**config.mk**
```make
export PLATFORM = ihp-sg13g2
export DESIGN_NAME = spi_pattern_gen
export DESIGN_NICKNAME = d
export VERILOG_FILES = /design/src/rtl/spi_gen_pkg.sv /design/src/rtl/spi_pattern_core.sv /design/src/rtl/spi_pattern_gen.sv
export SDC_FILE = /design/constraint.sdc
export NUM_CORES = 1
export LEC_CHECK = 0
export BUFFER_PORTS_ARGS = -buffer_cell sg13g2_buf_4
export CORE_MARGIN = 24
export CORE_UTILIZATION = 50
export CTS_BUF_LIST = sg13g2_buf_8
export DETAILED_ROUTE_END_ITERATION = 10
export PLACE_DENSITY = 0.72
export RECOVER_POWER = 100
export SYNTH_ARGS = -nofsm -noshare
export SYNTH_HDL_FRONTEND = slang
export SYNTH_SLANG_ARGS = --single-unit
```
**constraint.sdc**
```tcl
create_clock -name clk -period 3 [get_ports clk]
set_clock_uncertainty 0.2 [all_clocks]
set_input_delay 0.45 -clock clk [delete_from_list [all_inputs] [get_ports clk]]
set_output_delay 0.45 -clock clk [all_outputs]
set_load 0.01 [all_outputs]
```
**src/rtl/spi_gen_pkg.sv**
```systemverilog
// Shared types and constants for the SPI test-traffic generator.
// State encoding, pattern mode codes and the default LFSR tap mask.
package spi_gen_pkg;

  typedef enum logic [1:0] {
    S_IDLE  = 2'd0,
    S_DELAY = 2'd1,
    S_ISSUE = 2'd2
  } state_e;

  localparam logic [1:0] MODE_CNT   = 2'd0;
  localparam logic [1:0] MODE_LFSR  = 2'd1;
  localparam logic [1:0] MODE_WALK  = 2'd2;
  localparam logic [1:0] MODE_CONST = 2'd3;

  localparam logic [31:0] DEF_LFSR_TAPS = 32'h8020_0003;

endpackage

```
**src/rtl/spi_pattern_core.sv**
```systemverilog
// Pattern register: seeds on request and advances one step per accepted word.
// Kept standalone so a loopback checker can regenerate the same sequence.
module spi_pattern_core
  import spi_gen_pkg::*;
#(
  parameter int                 DATA_W    = 32,
  parameter logic [DATA_W-1:0]  LFSR_TAPS = DATA_W'(DEF_LFSR_TAPS)
) (
  input  logic              clk,
  input  logic              rst,
  input  logic              seed,
  input  logic              adv,
  input  logic [1:0]        mode,
  input  logic [DATA_W-1:0] const_val,
  output logic [DATA_W-1:0] pat
);

  localparam logic [DATA_W-1:0] ONE = {{(DATA_W-1){1'b0}}, 1'b1};

  logic [DATA_W-1:0] seed_val;
  logic [DATA_W-1:0] nxt;

  always_comb begin
    seed_val = '0;
    unique case (mode)
      MODE_CNT:   seed_val = '0;
      MODE_LFSR:  seed_val = ONE;
      MODE_WALK:  seed_val = ONE;
      MODE_CONST: seed_val = const_val;
      default:    seed_val = '0;
    endcase
  end

  // Galois LFSR in right-shift form: taps fold in when the LSB shifts out
  always_comb begin
    nxt = pat;
    unique case (mode)
      MODE_CNT:   nxt = pat + ONE;
      MODE_LFSR:  nxt = pat[0] ? ((pat >> 1) ^ LFSR_TAPS)
                               : (pat >> 1);
      MODE_WALK:  nxt = {pat[DATA_W-2:0], pat[DATA_W-1]};
      MODE_CONST: nxt = pat;
      default:    nxt = pat;
    endcase
  end

  always_ff @(posedge clk or posedge rst) begin
    if (rst) begin
      pat <= '0;
    end else if (seed) begin
      pat <= seed_val;
    end else if (adv) begin
      pat <= nxt;
    end
  end

endmodule

```
**src/rtl/spi_pattern_gen.sv**
```systemverilog
// Burst traffic generator for fifo_spi: power-of-two gaps, pattern bursts,
// backpressure-safe writes and a scope tick on every burst start.
module spi_pattern_gen
  import spi_gen_pkg::*;
#(
  parameter int                DATA_W    = 32,
  parameter int                BURST_W   = 8,
  parameter int                DLY_EXP_W = 5,
  parameter int                DLY_BASE  = 8,
  parameter logic [DATA_W-1:0] LFSR_TAPS = DATA_W'(DEF_LFSR_TAPS)
) (
  input  logic                 clk,
  input  logic                 rst,
  input  logic                 start,
  input  logic                 stop,
  input  logic [1:0]           mode,
  input  logic [DATA_W-1:0]    const_val,
  input  logic [DLY_EXP_W-1:0] dly_exp,
  input  logic [BURST_W-1:0]   burst_len,
  input  logic                 fifo_full,
  output logic                 we,
  output logic [DATA_W-1:0]    din,
  output logic                 tick,
  output logic                 busy,
  output logic [DATA_W-1:0]    word_cnt
);

  localparam int MAX_EXP = DATA_W - 1;
  localparam logic [DATA_W-1:0]  ONE_D = {{(DATA_W-1){1'b0}}, 1'b1};
  localparam logic [BURST_W-1:0] ONE_B = {{(BURST_W-1){1'b0}}, 1'b1};

  state_e               state;
  state_e               state_n;
  logic [1:0]           mode_q;
  logic [DLY_EXP_W-1:0] dly_q;
  logic [BURST_W-1:0]   blen_q;
  logic [BURST_W-1:0]   blen_eff;
  logic [BURST_W-1:0]   rem;
  logic [DATA_W-1:0]    dly_cnt;
  logic [DATA_W-1:0]    limit;
  logic                 was_issue;
  logic                 start_run;
  logic                 last_word;
  logic [1:0]           core_mode;
  int                   exp_sum;

  assign start_run = (state == S_IDLE) && start;
  assign last_word = we && (rem == ONE_B);
  assign blen_eff  = (burst_len == '0) ? ONE_B : burst_len;
  assign core_mode = start_run ? mode : mode_q;

  // Gap exponent saturates so the shift never leaves the word
  always_comb begin
    exp_sum = DLY_BASE + int'(dly_q);
    if (exp_sum > MAX_EXP) exp_sum = MAX_EXP;
    limit = ONE_D << exp_sum;
  end

  always_ff @(posedge clk or posedge rst) begin
    if (rst) state <= S_IDLE;
    else     state <= state_n;
  end

  always_comb begin
    state_n = state;
    unique case (state)
      S_IDLE:
        if (start) state_n = S_DELAY;
      S_DELAY:
        if (stop)                          state_n = S_IDLE;
        else if (dly_cnt == limit - ONE_D) state_n = S_ISSUE;
      S_ISSUE:
        if (last_word) state_n = stop ? S_IDLE : S_DELAY;
      default:
        state_n = S_IDLE;
    endcase
  end

  always_comb begin
    we   = 1'b0;
    tick = 1'b0;
    busy = 1'b1;
    unique case (1'b1)
      (state == S_IDLE):  busy = 1'b0;
      (state == S_DELAY): busy = 1'b1;
      (state == S_ISSUE): begin
        we   = !fifo_full;
        tick = !was_issue;
      end
      default: busy = 1'b1;
    endcase
  end

  always_ff @(posedge clk or posedge rst) begin
    if (rst) begin
      mode_q    <= MODE_CNT;
      dly_q     <= '0;
      blen_q    <= '0;
      rem       <= '0;
      dly_cnt   <= '0;
      word_cnt  <= '0;
      was_issue <= 1'b0;
    end else begin
      was_issue <= (state == S_ISSUE);
      dly_cnt   <= (state == S_DELAY && state_n == S_DELAY)
                   ? dly_cnt + ONE_D : '0;
      if (start_run) begin
        mode_q   <= mode;
        dly_q    <= dly_exp;
        blen_q   <= blen_eff;
        rem      <= blen_eff;
        word_cnt <= '0;
      end else if (we) begin
        word_cnt <= word_cnt + ONE_D;
        rem      <= (rem == ONE_B) ? blen_q : rem - ONE_B;
      end
    end
  end

  spi_pattern_core #(
    .DATA_W    (DATA_W),
    .LFSR_TAPS (LFSR_TAPS)
  ) u_core (
    .clk       (clk),
    .rst       (rst),
    .seed      (start_run),
    .adv       (we),
    .mode      (core_mode),
    .const_val (const_val),
    .pat       (din)
  );

endmodule

```
==> results of run 1 <==
[power by group through the flow]
stage / Sequential [µW] / Combinational, µW / Clock, µW
after floorplan: 2580 / 702 / 0
after global placement: 2630 / 890 / 0
after detailed placement: 2640 / 898 / 0
after CTS: 2620 / 904 / 1770
after global routing: 2640 / 931 / 1860
final: 2620 / 839 / 1760
[cell families after synthesis]
| family | share of synthesized area [%] |
|---|---|
| AO/OA/AOI/OAI | 14.1 |
| XOR/XNOR | 6.93 |
| buffers and inverters | 8.58 |
| flip-flops | 42.6 |
| multiplexers | 1.56 |
| AND/OR/NAND/NOR | 26.2 |
[metrics by stage]
step | utilization [%] | hold WS [ns]
6_report | 59.3 | 0.0844
5_1_grt | 59.3 | 0.0991
4_1_cts | 60.7 | 0.0897
3_5_place_dp | 56.4 | 0.0828
3_3_place_gp | 56.4 | 0.0769
2_1_floorplan | - | 0.0625
[area by class of cell]
type	instances	share of cell area [%]
clock inverters	6	0.202
inverters	45	1.52
multi-input cells	680	42.3
clock buffers	49	7.16
flip-flops and latches	122	37.0
repair buffers	194	11.8
[cell usage in the layout, fill, tap and decap left out, types with 24 or more instances in the layout]
master / Yosys / layout
a21oi_1: 55 / 56
a22oi_1: 34 / 34
buf_1: 53 / 126
buf_4: 2 / 49
buf_8: 13 / 49
dfrbpq_1: 122 / 122
inv_1: 43 / 51
nand2_1: 81 / 81
nand2b_1: 24 / 24
nand3_1: 60 / 60
nand4_1: 28 / 28
nor2_1: 93 / 93
o21ai_1: 76 / 76
xnor2_1: 31 / 31
xor2_1: 36 / 36
[tightest hold or removal path, stage by stage, from the launching register on]
cell and delay, ns:
dfrbpq_1 0.17, nand2_1 0.03, o21ai_1 0.04
[state kept, by name, indices dropped and copies added, names as in the netlist]
register,flops
mode_q,2
state,2
dly_cnt,32
u_core.pat,32
rem,8
blen_q,8
was_issue,1
dly_q,5
word_cnt,32
[metal layers]
layer	global-route usage (%)	up-vias	share of wire (%)	wire [µm]
Metal1	-	3650	-	-
Metal2	22.0	3177	55	16300
Metal3	13.5	161	42	12600
Metal4	0.106	2	3.2	945
Metal5	0	-	0.057	17
[how the worst max path moves through the flow]
stage	start	slack, ns	endpoint
2_1_floorplan	rst	0.05	blen_q[0]$_DFFE_PP0P_
3_3_place_gp	start	0.84	u_core.pat[21]$_DFFE_PP0P_
3_5_place_dp	state[1]$_DFF_PP0_	0.83	u_core.pat[21]$_DFFE_PP0P_
4_1_cts	state[1]$_DFF_PP0_	0.81	u_core.pat[14]$_DFFE_PP0P_
5_1_grt	state[1]$_DFF_PP0_	0.58	u_core.pat[0]$_DFFE_PP0P_
6_report	state[1]$_DFF_PP0_	0.75	u_core.pat[14]$_DFFE_PP0P_
==> run metrics, run 1 <==
status complete, but fails checks; failing checks max-fanout violations; Logic pwr share 16.1%; synthesized cell area 0.0140 mm²; Worst Hold End blen_q[0]$_DFFE_PP0P_; io pins 119; WP depth 10; Slew Limit Fails 0; FF/Latch Area 0.00598 mm²; Worst setup SP type flop; Hold Startpoint blen_q[0]$_DFFE_PP0P_; drt wl/cell 27.2 µm; main area contributors after synthesis dfrbpq_1, o21ai_1, nor2_1; largest net degree at the start of global routing 17; Setup WS post-layout 0.747 ns; most frequent cell after synthesis dfrbpq_1; multi-input combinational cell area 0.00683 mm²; Area Overhead vs Synth 15.0%; DRC viols 0; Worst Max-Slew Pin Slew 0.483 ns; share of cells above drive strength 1 9.22%; TritonCTS clock tree built; Worst Path Max Fanout 8; GRT Overall Usage 8.67%; CTS resizes 0; FF-to-FF Start state[1]$_DFF_PP0_; dpl cells 1,041; Final #Nets 1,144; fin area 0.0161 mm²; max-fanout violation count 1; reg2reg end u_core.pat[14]$_DFFE_PP0P_; Max-Slew Margin vs Limit 80.7%; Post-Place Worst Slack 0.834 ns; Cell Int Power 3990 µW; family with the most delay on the worst path buffers and inverters; cell type with the largest total area after synthesis dfrbpq_1; CTS root buffer buf_8; layout filler cell count 1,478; Hold Crit Class reg -> reg; register bit total from synthesis 122; diodes inserted 0; Hold Crit Depth 2; Detail Placement HPWL 23.1 mm; vias in the first global route 7,085; Core ar. 0.0272 mm²; dominant synthesized flop cell dfrbpq_1; Max-Cap Viols 0; depth of the CTS H-tree 5; Area after DPL 0.0154 mm²; Vias per Instance 6.38; CTS Buf Count 49; row count 43; worst path cell trace nor2_1 > and2_1 > buf_1 > a21oi_1 > inv_1 > buf_1 > buf_1 > o21ai_1 > a221oi_1 > nand2b_1; unique cell type count in the Yosys netlist 35; Worst Reg-to-Reg Cells 10; Setup-failing EPs final 0; Final TNS setup 0 ns; IO buf count 118; proportion of netlist area held by the largest area contributor 42.6%; initial antenna violation count 0; post-synthesis instance total 941; Clock power frac 33.7%; clk buf depth 3; Routed Antenna Nets 0; overall die area 0.0465 mm²; most frequent CP cell buf_1; gr ovfl total 0; number of setup buffers added after CTS 0; CP Data Arrival Time 2.23 ns; fin crit share 75.1%; total chip power 5220 µW; Setup CP Type reg -> reg; Post-synth top cells dfrbpq_1, nor2_1, nand2_1; highest clock rate 0.444 GHz; NetSw 1230 µW; Layout Cells excl Fill 1,096; power density cells 323 mW/mm²; Syn Nets 993; die width 216 µm; Pleak 0.780 µW; Fin. Hold Viols 0; first-pass GRT wire length 46.9 mm; synthesized area per cell 14.9 µm²; vias 6,990; DRT iter0 DRCs 353; CTS sink cnt 122; critical path capture point type flop; Clk Latency, worst-skew pair 0.30 ns; Seq/Total Area, Yosys 42.6%; clock slew seen by the registers of the worst setup and hold paths 0.02 ns; CP peak stage delay 0.26 ns; Die Y 216 µm; Yosys warnings 1; First-pass DRT Iterations 4; Seq pwr share 50.2%; Starting Density 51.6%; # Taps 0; crit path buf inv count 4; RSZ-0062 raised after global routing false; worst path required time 2.98 ns; R2R setup slack 0.75 ns; sw frac 23.5%; worst-case vdd ir drop 4.62 mV; CP max stage cell nor2_1; Routed WL 29.8 mm; cts hold-fix bufs 0; RD Place Congestion 0.510; Tmin final 2.25 ns
(Power assumes the default switching activity.)
==> run 2: changes to the inputs <==
clock period = 2 ns   (was 3 ns; I/O delays follow)
==> run 2 against run 1 <==
Net effect: sequential power is 49% higher; die area stayed put; largest power group unchanged; design area rose by 4.2%; global-route usage up 0.40 points; the run still ends with max-fanout violations unresolved; non-clock buffer count rose by 56; critical path depth is 3 lower; worst setup slack got worse by 0.63 ns.
==> run metrics, run 2 (synthesis gave the netlist of run 1 again) <==
first-pass GRT wire length 49.2 mm (+4.7%); Fin. Hold Viols 0 (unchanged); Setup CP Type reg -> reg; Final TNS setup 0 ns (unchanged); Seq pwr share 49.3% (-0.9 points); Routed Antenna Nets 0 (unchanged); failing checks max-fanout violations; io pins 119 (unchanged); diodes inserted 0 (unchanged); Detail Placement HPWL 23.8 mm (+3.0%); vias 7,393 (+5.8%); First-pass DRT Iterations 4 (unchanged); Die Y 216 µm (unchanged); drt wl/cell 27.2 µm (about the same); Setup WS post-layout 0.122 ns (-0.625 ns); Tmin final 1.88 ns (-0.375 ns); CP Data Arrival Time 1.85 ns (-0.38 ns); Post-Place Worst Slack 0.101 ns (-0.734 ns); Clock power frac 33.5% (-0.2 points); largest registers dly_cnt: 32 flops, u_core.pat: 32 flops, word_cnt: 32 flops; Hold Crit Class in -> reg; CP max stage cell and4_1; Slew Limit Fails 0 (unchanged); family with the most delay on the worst path simple AND/OR/NAND/NOR gates; # Taps 0 (unchanged); CTS sink cnt 122 (unchanged); largest net degree at the start of global routing 17 (unchanged); Worst Reg-to-Reg Cells 7 (-3); crit path buf inv count 0 (-4); Max-Cap Viols 0 (unchanged); CTS Buf Count 49 (unchanged); clock slew seen by the registers of the worst setup and hold paths 0.02 ns (about the same); Worst setup SP type flop; dpl cells 1,072 (+3.0%); Worst Hold End u_core.pat[10]$_DFFE_PP0P_; IO buf count 118 (unchanged); initial antenna violation count 0 (unchanged); Worst Max-Slew Pin Slew 0.355 ns (-0.128 ns); sw frac 23.7% (+0.21 points); fin crit share 93.9% (+19 points); TritonCTS clock tree built; Vias per Instance 6.42 (+0.62%); gr ovfl total 0 (unchanged); worst path required time 1.97 ns (-1.01 ns); commonest cells after routing, fill and taps aside buf_1, dfrbpq_1, nor2_1; total chip power 7920 µW (+52%); Clk Latency, worst-skew pair 0.30 ns (about the same); Area Overhead vs Synth 19.9%; worst path cell trace and3_1 > nand4_1 > nor3_2 > and4_1 > nand4_1 > or3_1 > nand3_1; Setup-failing EPs final 0 (unchanged); overall die area 0.0465 mm² (unchanged); Pleak 0.754 µW (-3.3%); DRT iter0 DRCs 416 (+18%); NetSw 1880 µW (+53%); FF-to-FF Start u_core.pat[5]$_DFFE_PP0P_; most frequent CP cell nand4_1; share of cells above drive strength 1 9.90% (+0.68 points); CP peak stage delay 0.27 ns (about the same); status complete, but fails checks; Final #Nets 1,200 (+4.9%); Starting Density 51.6% (unchanged); Core ar. 0.0272 mm² (unchanged); reg2reg end u_core.pat[31]$_DFFE_PP0P_; CTS root buffer buf_8; R2R setup slack 0.12 ns (-0.63 ns); worst-case vdd ir drop 9.65 mV (+110%); most common cell after layout, fill and taps aside buf_1; clk buf depth 3 (unchanged); Cell Int Power 6040 µW (+51%); Worst Path Max Fanout 7 (-1); Hold Startpoint const_val[10]; RSZ-0062 raised after global routing false; highest clock rate 0.532 GHz (+20%); depth of the CTS H-tree 5 (unchanged); Routed WL 31.4 mm (+5.1%); power density cells 471 mW/mm² (+46%); Hold Crit Depth 3 (+1); GRT Overall Usage 9.07% (+0.40 points); Logic pwr share 17.2% (+1.1 points); max-fanout violation count 1 (unchanged); DRC viols 0 (unchanged); critical path capture point type flop; layout filler cell count 1,420 (-3.9%); row count 43 (unchanged); die width 216 µm (unchanged); Max-Slew Margin vs Limit 85.9% (+5.1 points); vias in the first global route 7,448 (+5.1%); Layout Cells excl Fill 1,152 (+5.1%); RD Place Congestion 0.511 (+0.22%)
## run 2: cell types whose count changed in the layout (fill, tap and decap cells not counted), moves of 2 or more
cell,before,now
buf_2,0,4
dfrbpq_2,0,2
buf_1,126,151
dfrbpq_1,122,120
dlygate4sd3_1,0,24
inv_2,0,2
inv_1,51,49
buf_4,49,51
## run 2: cell type report
cell class                      count  area [µm²]  area share [%]
Inverter                           45         249            1.48
Clock buffer                       49        1160            6.87
Clock inverter                      6        32.7           0.194
Multi-Input combinational cell    680        6860            40.8
Sequential cell                   122        5980            35.5
Timing Repair Buffer              250        2550            15.2
## run 2: through the flow
| stage | utilization (%) | hold slack, ns | cell area [µm²] |
|---|---|---|---|
| 4_1_cts | 63.1 | 0.00241 | 17200 |
| 3_3_place_gp | 57.4 | 0.0716 | 15600 |
| 2_1_floorplan | - | 0.0625 | 14000 |
| 5_1_grt | 61.8 | 0.00109 | 16800 |
| 3_5_place_dp | 57.4 | 0.0761 | 15600 |
| 6_report | 61.8 | 0.0199 | 16800 |
## run 2: worst max path at each step
stage / start / end / slack (ns) / cells after the start
floorplan: rst / blen_q[0]$_DFFE_PP0P_ / 0.22 / 1
global placement: dly_q[1]$_DFFE_PP0P_ / dly_cnt[26]$_DFF_PP0_ / 0.18 / 10
detailed placement: dly_q[1]$_DFFE_PP0P_ / dly_cnt[26]$_DFF_PP0_ / 0.10 / 10
CTS: dly_q[1]$_DFFE_PP0P_ / dly_cnt[26]$_DFF_PP0_ / 0.08 / 10
global route: dly_q[4]$_DFFE_PP0P_ / dly_cnt[26]$_DFF_PP0_ / 0.01 / 10
finish: u_core.pat[5]$_DFFE_PP0P_ / u_core.pat[31]$_DFFE_PP0P_ / 0.12 / 7
## run 2: power by group through the flow
stage	sequential (µW)	clock [µW]	combinational, µW
floorplan	3850	0	1050
global placement	3930	0	1400
detailed placement	3930	0	1420
CTS	3910	2670	1450
global route	3940	2790	1510
finish	3910	2650	1360
## run 2: repair_timing
action                     CTS  global route
setup endpoints to repair    0            15
hold buffers                23             1
gates resized for setup      0             5
setup buffers                0             1
hold endpoints to repair    24             1
## run 2: routing by layer
metal,GRT usage [%],wire (µm)
Metal2,23.1,17100
Metal3,14.0,13400
Metal4,0.241,883
Metal5,0,27
## run 2: worst register-to-register path, stage by stage, from the launching register on
cell	delay, ns
dfrbpq_1	0.25
and3_1	0.20
nand4_1	0.25
nor3_2	0.20
and4_1	0.28
nand4_1	0.16
or3_1	0.17
nand3_1	0.04
==> run 3: changes to the inputs <==
==> constraint.sdc (replaced) <==
create_clock -name clk -period 2 [get_ports clk]
set_clock_uncertainty 0.2 [all_clocks]
set_input_delay 0.2 -clock clk [delete_from_list [all_inputs] [get_ports clk]]
set_output_delay 0.2 -clock clk [all_outputs]
set_load 0.01 [all_outputs]
==> run 3 against run 2 <==
Net effect: the run still ends with max-fanout violations unresolved; flip-flop and latch count is the same; global-route usage increased by 0.076 points; clock-buffer cell count stayed put; worst setup slack got worse by 0.0064 ns; clock power is essentially flat; sequential power barely moved; final cell count rose by 2.1%; critical endpoint is now u_core.pat[14]$_DFFE_PP0P_; critical path depth grew 1; register-to-register slack hardly changed; non-clock buffer count rose by 24.
==> run metrics, run 3 (synthesis gave the netlist of run 1 again) <==
Max-Slew Margin vs Limit 80.5% (-5.4 points); Clk Latency, worst-skew pair 0.30 ns (about the same); Hold Crit Depth 5 (+2); Fin. Hold Viols 0 (unchanged); layout filler cell count 1,438 (+1.3%); worst path required time 1.98 ns (about the same); worst path cell trace nor2_1 > and2_1 > a21oi_1 > inv_1 > buf_1 > o21ai_1 > a221oi_1 > nand2b_1; crit path buf inv count 2 (+2); NetSw 1880 µW (about the same); DRT iter0 DRCs 490 (+18%); R2R setup slack 0.12 ns (about the same); CP Data Arrival Time 1.87 ns (+0.02 ns); Setup-failing EPs final 0 (unchanged); Final #Nets 1,224 (+2.0%); vias 7,487 (+1.3%); Worst Path Max Fanout 7 (unchanged); Area Overhead vs Synth 22.9%; sw frac 23.6% (-0.11 points); largest registers dly_cnt: 32 flops, u_core.pat: 32 flops, word_cnt: 32 flops; Slew Limit Fails 0 (unchanged); Core ar. 0.0272 mm² (unchanged); Worst Hold End u_core.pat[9]$_DFFE_PP0P_; DRC viols 0 (unchanged); highest clock rate 0.531 GHz (-0.34%); drt wl/cell 27.0 µm (-0.91%); Starting Density 51.6% (unchanged); Seq pwr share 49.0% (-0.3 points); Routed WL 31.7 mm (+1.2%); status complete, but fails checks; Logic pwr share 17.7% (+0.5 points); CTS Buf Count 49 (unchanged); commonest cells after routing, fill and taps aside buf_1, dfrbpq_1, nor2_1; vias in the first global route 7,334 (-1.5%); Die Y 216 µm (unchanged); power density cells 461 mW/mm² (-2.0%); Max-Cap Viols 0 (unchanged); GRT Overall Usage 9.14% (+0.076 points); RSZ-0062 raised after global routing false; worst-case vdd ir drop 9.04 mV (-6.3%); Hold Crit Class in -> reg; Cell Int Power 6070 µW (+0.55%); FF-to-FF Start state[1]$_DFF_PP0_; CTS root buffer buf_8; CTS sink cnt 122 (unchanged); initial antenna violation count 0 (unchanged); Vias per Instance 6.37 (-0.80%); CP max stage cell and2_1; Detail Placement HPWL 23.9 mm (+0.69%); Tmin final 1.88 ns (+0.00639 ns); first-pass GRT wire length 49.2 mm (+0.10%); share of cells above drive strength 1 9.95% (+0.053 points); RD Place Congestion 0.513 (+0.41%); Layout Cells excl Fill 1,176 (+2.1%); overall die area 0.0465 mm² (unchanged); total chip power 7950 µW (+0.40%); largest net degree at the start of global routing 17 (unchanged); Final TNS setup 0 ns (unchanged); family with the most delay on the worst path simple AND/OR/NAND/NOR gates; gr ovfl total 0 (unchanged); critical path capture point type flop; TritonCTS clock tree built; Worst setup SP type flop; clk buf depth 3 (unchanged); reg2reg end u_core.pat[14]$_DFFE_PP0P_; # Taps 0 (unchanged); First-pass DRT Iterations 5 (+1); io pins 119 (unchanged); row count 43 (unchanged); worst hold slack 0.0229 ns (+0.00303 ns); failing checks max-fanout violations; diodes inserted 0 (unchanged); die width 216 µm (unchanged); depth of the CTS H-tree 5 (unchanged); Setup CP Type reg -> reg; CP peak stage delay 0.22 ns (-0.05 ns); Pleak 0.724 µW (-3.9%); max-fanout violation count 1 (unchanged); clock slew seen by the registers of the worst setup and hold paths 0.03 ns (about the same); most common cell after layout, fill and taps aside buf_1; Hold Startpoint const_val[9]; Area after DPL 0.0156 mm² (-0.15%); fin area 0.0173 mm² (+2.5%); fin crit share 94.2% (+0.32 points); Worst Max-Slew Pin Slew 0.490 ns (+0.135 ns); Clock power frac 33.3% (-0.2 points); IO buf count 118 (unchanged); Worst Reg-to-Reg Cells 8 (+1); Routed Antenna Nets 0 (unchanged); dpl cells 1,071 (-0.093%)
## run 3: cell count changes in the layout (fill, tap and decap cells not counted), sizes merged
cell	before	now
dlygate4sd2	20	26
buf	255	252
dlygate4sd3	24	45
## run 3: worst max-delay path by stage
stage / startpoint / to / slack, ns / depth (start not counted)
after floorplan: u_core.pat[2]$_DFFE_PP0P_ / u_core.pat[31]$_DFFE_PP0P_ / 0.23 / 10
after global routing: dly_q[4]$_DFFE_PP0P_ / dly_cnt[10]$_DFF_PP0_ / 0.003 / 10
final: state[1]$_DFF_PP0_ / u_core.pat[14]$_DFFE_PP0P_ / 0.12 / 8
after detailed placement: dly_q[2]$_DFFE_PP0P_ / dly_cnt[20]$_DFF_PP0_ / 0.06 / 10
after CTS: dly_q[2]$_DFFE_PP0P_ / dly_cnt[18]$_DFF_PP0_ / 0.04 / 10
after global placement: dly_q[2]$_DFFE_PP0P_ / dly_cnt[27]$_DFF_PP0_ / 0.10 / 10
## run 3: power groups by stage
stage / registers, µW / clock network [µW] / logic [µW]
after floorplan: 3850 / 0 / 1050
final: 3900 / 2650 / 1400
after detailed placement: 3920 / 0 / 1420
after global placement: 3920 / 0 / 1410
after CTS: 3900 / 2670 / 1480
after global routing: 3930 / 2790 / 1550
## run 3: layer usage
layer	up-vias	wire length, µm	track usage (%)
Metal2	3429	17400	23.8
Metal3	243	13000	13.7
Metal4	2	1340	0.270
Metal1	3813	-	-
Metal5	-	5	0
## run 3: timing repair
item / in CTS / in global routing
resized for setup: 0 / 9
hold buffers: 45 / 0
setup buffers: 0 / 5
endpoints found under the setup margin: 0 / 26
endpoints found under the hold margin: 52 / 0
## run 3: worst register-to-register path: cells and delay by family (launching register included)
| family | cells | stage delay, ns |
|---|---|---|
| compound gates | 3 | 0.48 |
| flops | 1 | 0.18 |
| buf+inv | 2 | 0.38 |
| simple gates | 3 | 0.54 |
## run 3: metrics by stage
| stage | util [%] | setup slack [ns] |
|---|---|---|
| detailed placement | 57.3 | 0.0627 |
| CTS | 64.4 | 0.0406 |
| floorplan | - | 0.228 |
| global route | 63.4 | 0.00340 |
| global placement | 57.3 | 0.101 |
| finish | 63.4 | 0.115 |
## run 3: area by class of cell
cell class	count	area [µm²]	area share (%)
Clock buffer	49	1160	6.70
Timing Repair Buffer	274	2980	17.3
Multi-Input combinational cell	680	6860	39.8
Clock inverter	6	32.7	0.189
Inverter	45	245	1.42
Sequential cell	122	5980	34.7
